## config.mk

```make
export PLATFORM = ihp-sg13g2
export DESIGN_NAME = demux_regbank
export DESIGN_NICKNAME = d
export VERILOG_FILES = /design/src/rtl/demux_regbank.sv
export SDC_FILE = /design/constraint.sdc
export NUM_CORES = 1
export LEC_CHECK = 0
export ABC_CLOCK_PERIOD_IN_PS = 1700
export BUFFER_PORTS_ARGS = -buffer_cell sg13g2_buf_1
export CAP_MARGIN = 20
export CELL_PAD_IN_SITES_DETAIL_PLACEMENT = 0
export CELL_PAD_IN_SITES_GLOBAL_PLACEMENT = 2
export CORE_MARGIN = 30
export CORE_UTILIZATION = 39
export DETAILED_ROUTE_END_ITERATION = 8
export PLACE_DENSITY = 0.84
export SYNTH_ARGS = -nofsm -noshare
export SYNTH_HDL_FRONTEND = slang
export SYNTH_SLANG_ARGS = --single-unit
export TNS_END_PERCENT = 1
```

## constraint.sdc

```tcl
create_clock -name Clk -period 1.7 [get_ports Clk]
set_input_delay 0.34 -clock Clk [delete_from_list [all_inputs] [get_ports Clk]]
set_output_delay 0.34 -clock Clk [all_outputs]
set_load 0.005 [all_outputs]
```

## src/rtl/demux_regbank.sv

```systemverilog
// demux_regbank: write side of a 32-word register bank with burst pointer and clear sweep.
// Optional DEMUX_REG0_ZERO_EN hardwires word 0 to zero (writes to address 0 are dropped).
module demux_regbank #(
    parameter int WIDTH  = 32,
    parameter int DEPTH  = 32,
    parameter int ADDR_W = 5
) (
    input  logic                     Clk,
    input  logic                     Reset,
    input  logic                     WrValid,
    output logic                     WrReady,
    input  logic [ADDR_W-1:0]        WrAddr,
    input  logic [WIDTH-1:0]         WrData,
    input  logic                     Burst,
    input  logic                     PtrLoad,
    input  logic                     Clear,
    output logic                     Busy,
    output logic [ADDR_W-1:0]        Ptr,
    output logic [WIDTH*DEPTH-1:0]   Out
);

    typedef enum logic {
        IDLE  = 1'b0,
        CLEAR = 1'b1
    } state_t;

    localparam logic [ADDR_W-1:0] LAST = ADDR_W'(DEPTH - 1);
    localparam logic [ADDR_W-1:0] ONE  = ADDR_W'(1);

    state_t             state;
    logic [ADDR_W-1:0]  clr_idx;
    logic [WIDTH-1:0]   mem [DEPTH];

    logic               fire;
    logic [ADDR_W-1:0]  base;
    logic [ADDR_W-1:0]  waddr;
    logic               wr_ok;

    assign WrReady = (state == IDLE) && !Clear;
    assign Busy    = (state == CLEAR);
    assign fire    = WrValid && WrReady;

    // A same-cycle PtrLoad redefines the burst origin.
    assign base  = PtrLoad ? WrAddr : Ptr;
    assign waddr = Burst ? base : WrAddr;

`ifdef DEMUX_REG0_ZERO_EN
    assign wr_ok = (waddr != '0);
`else
    assign wr_ok = 1'b1;
`endif

    always_ff @(posedge Clk) begin
        if (Reset) begin
            state   <= IDLE;
            Ptr     <= '0;
            clr_idx <= '0;
            for (int i = 0; i < DEPTH; i++) begin
                mem[i] <= '0;
            end
        end else begin
            unique case (state)
                IDLE: begin
                    if (Clear) begin
                        state   <= CLEAR;
                        clr_idx <= '0;
                    end else begin
                        if (fire && Burst) begin
                            Ptr <= base + ONE;
                        end else if (PtrLoad) begin
                            Ptr <= WrAddr;
                        end
                        if (fire && wr_ok) begin
                            mem[waddr] <= WrData;
                        end
                    end
                end
                CLEAR: begin
                    mem[clr_idx] <= '0;
                    clr_idx      <= clr_idx + ONE;
                    if (clr_idx == LAST) begin
                        state <= IDLE;
                        Ptr   <= '0;
                    end
                end
                default: state <= IDLE;
            endcase
        end
    end

    for (genvar g = 0; g < DEPTH; g++) begin : g_out
        assign Out[WIDTH*g +: WIDTH] = mem[g];
    end

endmodule

```

==> metrics, run 1 <==
# clock sinks=slightly above 1,000; clock slew at reported path FFs=0.03 ns; Post-Syn Instances=3,702; proportion of layout cells with a drive suffix above 1=9.96%; Fin. Hold Viols=0; Post-Route WL=268 mm; Root Driver=buf_16; crit path time final=between 1.5 and 2 ns; Max VDD drop=0.0204 V; Setup Viol. Count Final=0; Die H=532 um; Metal3 Use GR=22.5%; Worst Setup SP=Busy$_SDFF_PP0_; WS Path Type=register to register; Mapped Area=around 87,000 sq um; top post-synthesis cells by area=dfrbpq_1 (58%), mux2_1 (22%), nor2b_1 (11%); final setup margin=0.0579 ns; routing usage on Metal2=25.3%; htree depth=5; Iter 0 DRT Violations=1,377; total core area=221,000 sq um; nature of the critical path startpoint=register; ys flop type=dfrbpq_1; Hold Startpoint=WrAddr[4]; first-pass GRT wire length=358 mm; RR Startpoint=Busy$_SDFF_PP0_; Routed Antenna Nets=0; Final HPWL DP=222 mm; CP Capture Type=register; R2R depth=9; status=finished with violations; IO Pins=1,074; Hold Crit Depth=4; Die Footprint=283,000 sq um; Cell Count, Final, Fillers Out=6,272; CTS Buffer Depth=4; setup_tns=0 ns; Synth area leader=dfrbpq_1; Metal4 usage=0.0146%; Yosys cell types=33; flops & latches, synth=1,035; GRT Util Overall=11.9%; Hold WC Path Type=input port to register; DRT Pass-1 Iters=4; worst path required time=1.99 ns; Worst Tran Pin Value=between 0.2 and 0.3 ns; Syn-to-layout area delta=32.0%; routability cong.=0.617; sequential area share after synthesis=58.3%; Antenna diodes=0; Vias=33,001; Rel. slew slack=88.1%; CTS tree=built; Initial Util=39.3%; die width=approximately 530 um; fin crit share=96.6%; Max Clk Rate=roughly 610 MHz; pin count of the biggest net entering global routing=17; Syn. warnings=1; top cell type's share of synthesized area=58.3%; critical path arrival=~1.9 ns; # placed instances=6,089; post-layout net count=6,314; fin. max-slew vios=0; leakage=between 7000 and 8000 nW; max-fanout violation count=1; gr busiest metal=Metal2; RSZ-0062 raised after global routing=yes; PwrDens=518 nW/um^2; number of max-cap violations=0; pre-CTS setup slack=-0.251 ns; failing checks=max-fanout violations; Fin Clk Skew=0.0121 ns; TritonCTS buffer count=179; crit path max fanout=6; Placement Rows=between 100 and 150; GRT overflow=0; num tapcells=0; DR vias/cell=5.26; vias in the first global route=36,402; syn avg cell area=23.5 sq um; worst skew pair latency=0.42 ns; Wirelength per Cell=42.7 um; # hold bufs at CTS=0; input/output buffers=1,073; Residual DRC=0; initial antenna violation count=16
[final timing paths]
| kind | endpoint | slack, ns |
|---|---|---|
| hold / removal | Ptr[4]$_SDFFE_PP0P_ | 0.26 |
| hold reg to reg | Ptr[1]$_SDFFE_PP0P_ | 0.35 |
| setup reg to reg | mem[13][28]$_SDFFCE_PN0P_ | 0.06 |
| setup / recovery | mem[13][28]$_SDFFCE_PN0P_ | 0.06 |
[placed cells by master, fill, tap and decap left out, drive strengths merged]
master	n
tiehi	1035
nand2	12
nand3b	10
buf	1950
nand4	13
inv	10
and2	36
mux2	1032
a21o	2
nor4	4
xor2	2
or3	1
nor2	12
o21ai	10
and4	2
nand2b	9
nand3	20
xnor2	2
or2	1
nor2b	1035
nor3	25
a22oi	2
dfrbpq	1035
a221oi	6
a21oi	6
[Yosys cell counts (12+ instances only)]
cell type,instances
and2_1,36
buf_1,179
buf_16,43
buf_2,86
buf_4,39
buf_8,67
dfrbpq_1,1035
mux2_1,1032
nand2_1,12
nand3_1,20
nand4_1,13
nor2_1,12
nor2b_1,1034
nor3_2,20
[flip-flops by register name (all words and copies together) (netlist names)]
| name | cells |
|---|---|
| mem | 1024 |
| Busy | 1 |
| clr_idx | 5 |
| Ptr | 5 |
[power breakdown]
part           internal, W  switching (W)  total (W)
Combinational     0.000977        0.00156    0.00254
Sequential          0.0333       0.000107     0.0334
Clock               0.0156        0.00788     0.0235
Total               0.0498        0.00955     0.0594
[routing by layer]
layer	vias to the layer above	routed length, um
Metal5	-	265
Metal4	28	2850
Metal2	15433	125000
Metal3	368	140000
Metal1	17172	-
[worst max-delay path, cell delays in order, from the launching register on]
cell      delay [ns]
dfrbpq_2        0.22
buf_1           0.11
nand3b_1        0.14
nor2_1          0.12
a221oi_1        0.11
buf_2           0.14
nor3_2          0.21
buf_4           0.19
buf_1           0.10
mux2_1          0.16
[stage by stage]
stage / power (W) / hold WS, ns / cell area (sq um) / util, %
after floorplan: 0.0348 / 0.340 / 94400 / -
after global placement: 0.0362 / 0.345 / 106000 / 48.2
after detailed placement: 0.0362 / 0.352 / 106000 / 48.2
after CTS: 0.0595 / 0.123 / 115000 / 51.9
after global routing: 0.0606 / 0.149 / 115000 / 51.9
final: 0.0594 / 0.260 / 115000 / 51.9
[area by class of cell]
type | count | area, sq um
clock buffer | 182 | 8260
fill | 12000 | 106000
inverter | 10 | 56.2
multi-input combinational | 2242 | 30000
sequential | 1035 | 50700
tie | 1035 | 7510
timing repair buffer | 1768 | 18200
[cells by family after synthesis]
logic type                share of synthesized area, %
muxes                                             21.5
xor gates and xnor gates                        0.0668
DFF                                               58.3
AOI/OAI and AO/OA                                0.328
buffers and inverters                             7.17
and+or+nand+nor                                   12.5
other                                          0.00835
[timing repair]
action / 4_1_cts / 5_1_grt
resized for setup: 0 / 7
endpoints found under the hold margin: 0 / 0
setup buffers: 0 / 1
setup endpoints to repair: 0 / 368
No activity file was read; power rests on OpenSTA's default activity.
==> inputs of run 2 (changes only) <==
==> constraint.sdc (replaced) <==
create_clock -name Clk -period 1.7 [get_ports Clk]
set_input_delay 0.085 -clock Clk [delete_from_list [all_inputs] [get_ports Clk]]
set_output_delay 0.085 -clock Clk [all_outputs]
set_load 0.005 [all_outputs]
==> run 2 against run 1 <==
Effect of this change:
- the run still ends with max-fanout violations unresolved
- first-iteration DRC count is 20% higher
- largest cell class unchanged
- combinational power down 9.1%
- cell count shrank 0.75%
- hold slack lost 0.17 ns
- clock skew is 0.0044 ns lower
- fmax rose by 2.9%
- critical path type unchanged
==> metrics, run 2 (synthesis gave the netlist of run 1 again) <==
status=finished with violations; failing checks=max-fanout violations; most common cell after layout, fill and taps aside=buf_1; crit path max fanout=6 (unchanged); Placement Rows=124 (unchanged); Worst Hold Margin=0.0852 ns (-0.175 ns); max-fanout violation count=1 (unchanged); GRT overflow=0 (unchanged); post-layout util=51.0% (-0.97 points); final setup margin=0.104 ns (+0.0461 ns); R2R setup slack=0.10 ns (+0.05 ns); worst skew pair latency=0.42 ns (about the same); RR Startpoint=Busy$_SDFF_PP0_; fin. max-slew vios=0 (unchanged); commonest cells after routing, fill and taps aside=buf_1 (1,372), dfrbpq_1 (1,035), tiehi (1,035); Max Clk Rate=627 MHz (+2.9%); pin count of the biggest net entering global routing=17 (unchanged); Die Footprint=283,000 sq um (unchanged); Top reg by flops=mem; Die H=532 um (unchanged); Setup Viol. Count Final=0 (unchanged); Max VDD drop=0.00799 V (-61%); CTS tree=built; max reg flops=1,024 (unchanged); Root Driver=buf_16; R2R depth=9 (unchanged); Final HPWL DP=221 mm (-0.67%); fillers=12,167 (+1.4%); nature of the critical path startpoint=register; PwrDens=525 nW/um^2 (+1.5%); Regs by FF count=mem: 1024 flops, Ptr: 5 flops, clr_idx: 5 flops; crit path time final=1.60 ns (-0.0461 ns); routability cong.=0.620 (+0.52%); multi-input logic area=30,000 sq um (about the same); Residual DRC=0 (unchanged); Hold WC Path Type=input port to register; Iter 0 DRT Violations=1,653 (+20%); WS Path Type=register to register; total core area=221,000 sq um (unchanged); Hold Startpoint=WrData[10]; vias in the first global route=36,049 (-0.97%); Initial Util=39.3% (unchanged); clock slew at reported path FFs=0.03 ns (about the same); IO Pins=1,074 (unchanged); CP Capture Type=register; Antenna diodes=0 (unchanged); Wirelength per Cell=42.9 um (+0.36%); fin crit share=93.9% (-2.7 points); leakage=7520 nW (+0.91%); # clock sinks=1,035 (unchanged); Worst Setup SP=Busy$_SDFF_PP0_; design area=113,000 sq um (-1.9%); Worst Hold End=mem[30][10]$_SDFFCE_PN0P_; Worst Tran Pin Value=0.290 ns (-0.00791 ns); die width=532 um (unchanged); CTS Buffer Depth=4 (unchanged); number of max-cap violations=0 (unchanged); storage element area=50,700 sq um (about the same); Post-Route WL=267 mm (-0.39%); Fin Clk Skew=0.00770 ns (-0.00436 ns); critical path arrival=1.90 ns (-0.04 ns); dpl cell area=104,000 sq um (-2.5%); worst r2r dst=mem[12][1]$_SDFFCE_PN0P_; DR vias/cell=5.32 (+1.1%); DRT Pass-1 Iters=5 (+1); pre-CTS setup slack=-0.205 ns (+0.0462 ns); Cell Count, Final, Fillers Out=6,225 (-0.75%); worst path required time=2.00 ns (about the same); htree depth=5 (unchanged); num tapcells=0 (unchanged); Syn-to-layout area delta=29.5%; proportion of layout cells with a drive suffix above 1=8.63% (-1.3 points); post-layout net count=6,267 (-0.74%); RSZ-0062 raised after global routing=yes; first-pass GRT wire length=355 mm (-0.74%); # placed instances=6,015 (-1.2%); input/output buffers=1,073 (unchanged); Rel. slew slack=88.4% (+0.32 points); TritonCTS buffer count=179 (unchanged); initial antenna violation count=6 (-10); Hold Crit Depth=4 (unchanged); Vias=33,114 (+0.34%); Fin. Hold Viols=0 (unchanged); GRT Util Overall=11.9% (-0.060 points); Routed Antenna Nets=0 (unchanged)
==> run 2: changes by cell type in the layout (fill, tap and decap cells not counted), sizes merged <==
cell / previous run / this run
dlygate4sd3: 0 / 20
buf: 1950 / 1883
==> run 2: critical path: stages, from the launching register on <==
cell	delay (ns)
dfrbpq_1	0.18
nor2b_2	0.17
buf_8	0.12
nor3_2	0.04
a221oi_1	0.20
buf_2	0.17
nand3b_1	0.09
buf_4	0.15
buf_2	0.17
mux2_1	0.19
==> run 2: power by group <==
part	internal (W)	switching [W]
registers	0.0333	0.0000979
clock network	0.0156	0.00787
logic	0.000778	0.00153
==> run 2: worst max path at each step <==
| stage | to | slack [ns] | depth (start not counted) |
|---|---|---|---|
| floorplan | mem[8][20]$_SDFFCE_PN0P_ | 0.37 | 10 |
| global placement | mem[13][3]$_SDFFCE_PN0P_ | -0.21 | 8 |
| detailed placement | mem[13][3]$_SDFFCE_PN0P_ | -0.21 | 8 |
| CTS | mem[19][18]$_SDFFCE_PN0P_ | -0.04 | 10 |
| global route | mem[0][0]$_SDFFCE_PN0P_ | -0.02 | 10 |
| finish | mem[12][1]$_SDFFCE_PN0P_ | 0.10 | 9 |
==> run 2: per-stage QoR <==
stage | setup TNS, ns | total power [W]
6_report | 0 | 0.0591
5_1_grt | -0.0763 | 0.0604
4_1_cts | -0.737 | 0.0592
3_5_place_dp | -16.50 | 0.0359
3_3_place_gp | -15.54 | 0.0359
2_1_floorplan | 0 | 0.0348
==> run 2: routing by layer <==
metal | wire length, um | vias to the layer above | GRT usage [%]
Metal1 | - | 17067 | -
Metal2 | 124000 | 15638 | 25.1
Metal3 | 139000 | 393 | 22.3
Metal5 | 234 | - | 0.0275
Metal4 | 3360 | 16 | 0.129
==> run 2: cell type report <==
class	instances	share of cell area [%]
clock buffer	182	7.33
inverter	10	0.0483
multi-input combinational	2242	26.6
sequential	1035	45.0
tie	1035	6.67
timing repair buffer	1721	14.3
==> run 2: what timing repair did <==
item	in CTS	in global routing
resized for setup	3	18
pin swaps	1	4
hold buffers	20	0
setup buffers	4	5
hold endpoints to repair	50	0
endpoints found under the setup margin	113	606
==> inputs of run 3 (changes only) <==
==> constraint.sdc (replaced) <==
create_clock -name Clk -period 1.7 [get_ports Clk]
set_input_delay 0.17 -clock Clk [delete_from_list [all_inputs] [get_ports Clk]]
set_output_delay 0.17 -clock Clk [all_outputs]
set_load 0.005 [all_outputs]
==> run 3 against run 2 <==
Effect of this change:
- the run still ends with max-fanout violations unresolved
- clock power hardly changed
- first-iteration DRC count decreased by 7.4%
- clock skew up 0.0019 ns
- sequential power about the same
- combinational power increased by 2%
- die area did not move
- critical path type is now input port to register
- largest cell class unchanged
- highest routed layer unchanged
==> metrics, run 3 (synthesis gave the netlist of run 1 again) <==
status=finished with violations; failing checks=max-fanout violations; Iter 0 DRT Violations=1,530 (-7.4%); Setup Viol. Count Final=0 (unchanged); leakage=7520 nW (about the same); Fin. Hold Viols=0 (unchanged); top layer in use=Metal5; Final HPWL DP=221 mm (+0.42%); crit path time final=1.63 ns (+0.0307 ns); initial antenna violation count=13 (+7); CP Capture Type=register; Routed Antenna Nets=0 (unchanged); DR vias/cell=5.33 (+0.13%); post-layout net count=6,283 (+0.26%); Max Clk Rate=615 MHz (-1.9%); GRT Util Overall=11.9% (+0.047 points); Residual DRC=0 (unchanged); critical path arrival=1.93 ns (+0.03 ns); dpl cell area=105,000 sq um (+1.0%); max reg flops=1,024 (unchanged); TritonCTS buffer count=179 (unchanged); fillers=11,998 (-1.4%); RSZ-0062 raised after global routing=yes; Root Driver=buf_16; CTS tree=built; fin crit share=95.7% (+1.8 points); Vias=33,270 (+0.47%); final setup margin=0.0733 ns (-0.0307 ns); CTS Buffer Depth=4 (unchanged); Die H=532 um (unchanged); number of max-cap violations=0 (unchanged); num tapcells=0 (unchanged); DR WL Metal3=141 mm (+0.98%); Pwr Total=0.0592 W (+0.16%); multi-input logic area=30,000 sq um (about the same); pre-CTS setup slack=-0.359 ns (-0.153 ns); first-pass GRT wire length=357 mm (+0.36%); worst skew pair latency=0.42 ns (about the same); vias in the first global route=36,032 (-0.047%); Rel. slew slack=83.2% (-5.3 points); Fin Clk Skew=0.00965 ns (+0.00195 ns); die width=532 um (unchanged); Syn-to-layout area delta=30.4%; GRT overflow=0 (unchanged); Initial Util=39.3% (unchanged); storage element area=50,700 sq um (about the same); proportion of layout cells with a drive suffix above 1=9.18% (+0.55 points); worst path required time=2.00 ns (about the same); max-fanout violation count=2 (+1); routability cong.=0.617 (-0.47%); Worst Tran Pin Value=0.422 ns (+0.132 ns); Max VDD drop=0.0162 V (+100%); IO Pins=1,074 (unchanged); DRT Pass-1 Iters=5 (unchanged); Hold WC Path Type=input port to register; Placement Rows=124 (unchanged); nature of the critical path startpoint=input port; Top reg by flops=mem; clock slew at reported path FFs=0.03 ns (about the same); input/output buffers=1,073 (unchanged); pin count of the biggest net entering global routing=17 (unchanged); commonest cells after routing, fill and taps aside=buf_1 (1,374), tiehi (1,035), dfrbpq_1 (1,034); WL Metal4=3.31 mm (-1.4%); Post-Route WL=268 mm (+0.42%); design area=113,000 sq um (+0.67%); # clock sinks=1,035 (unchanged); most common cell after layout, fill and taps aside=buf_1; WS Path Type=input port to register; crit path max fanout=8 (+2); wire length on Metal2=124 mm (about the same); htree depth=5 (unchanged); Regs by FF count=mem: 1024 flops, Ptr: 5 flops, clr_idx: 5 flops; fin. max-slew vios=0 (unchanged); Wirelength per Cell=42.9 um (about the same); Worst Hold Margin=0.142 ns (+0.0566 ns); PwrDens=523 nW/um^2 (-0.50%); total core area=221,000 sq um (unchanged); Die Footprint=283,000 sq um (unchanged)
run 3: critical path, stage by stage:
cell and delay, ns:
dlygate4sd3_1 0.39, buf_1 0.10, buf_2 0.10, nor2b_1 0.20, nand4_1 0.16, nand3_1 0.11
buf_4 0.12, nand3_1 0.15, buf_8 0.16, buf_2 0.11, mux2_1 0.14
run 3: repair_timing:
action | 4_1_cts | 5_1_grt
pin swaps | 3 | 6
setup buffers | 1 | 5
gates resized for setup | 5 | 21
hold buffers | 1 | 0
setup endpoints to repair | 95 | 449
endpoints found under the hold margin | 1 | 0
run 3: through the flow:
stage                     setup TNS [ns]  std cells  utilization (%)
after floorplan                        0       4736                -
after global placement            -77.46       6050             47.5
after detailed placement         -132.19       6052             47.5
after CTS                              0       6236             51.2
after global routing              -0.690       6241             51.3
final                                  0       6246             51.3
run 3: worst paths after layout:
check,start,end,slack [ns],cells after the start
worst max register to register,Busy$_SDFF_PP0_,mem[19][7]$_SDFFCE_PN0P_,0.08,10
worst max-delay path,WrAddr[4],mem[23][14]$_SDFFCE_PN0P_,0.07,11
worst min-delay path,WrData[30],mem[4][30]$_SDFFCE_PN0P_,0.14,4
worst min register to register,mem[5][13]$_SDFFCE_PN0P_,mem[5][13]$_SDFFCE_PN0P_,0.38,2
run 3: cell type report:
class	count	share of cell area, %
antenna	5	0.0240
clock buffer	182	7.28
inverter	10	0.0480
multi-input combinational	2242	26.5
sequential	1035	44.7
tie	1035	6.63
timing repair buffer	1737	14.8
run 3: per-layer routing:
layer / GRT usage, % / vias up
Metal1: - / 17108
Metal4: 0.146 / 14
Metal3: 22.5 / 395
Metal5: 0 / -
Metal2: 25.0 / 15753
run 3: report_power, final:
group / internal, W / switching (W) / total [W]
logic: 0.000810 / 0.00154 / 0.00235
clock network: 0.0156 / 0.00792 / 0.0235
registers: 0.0333 / 0.000101 / 0.0334
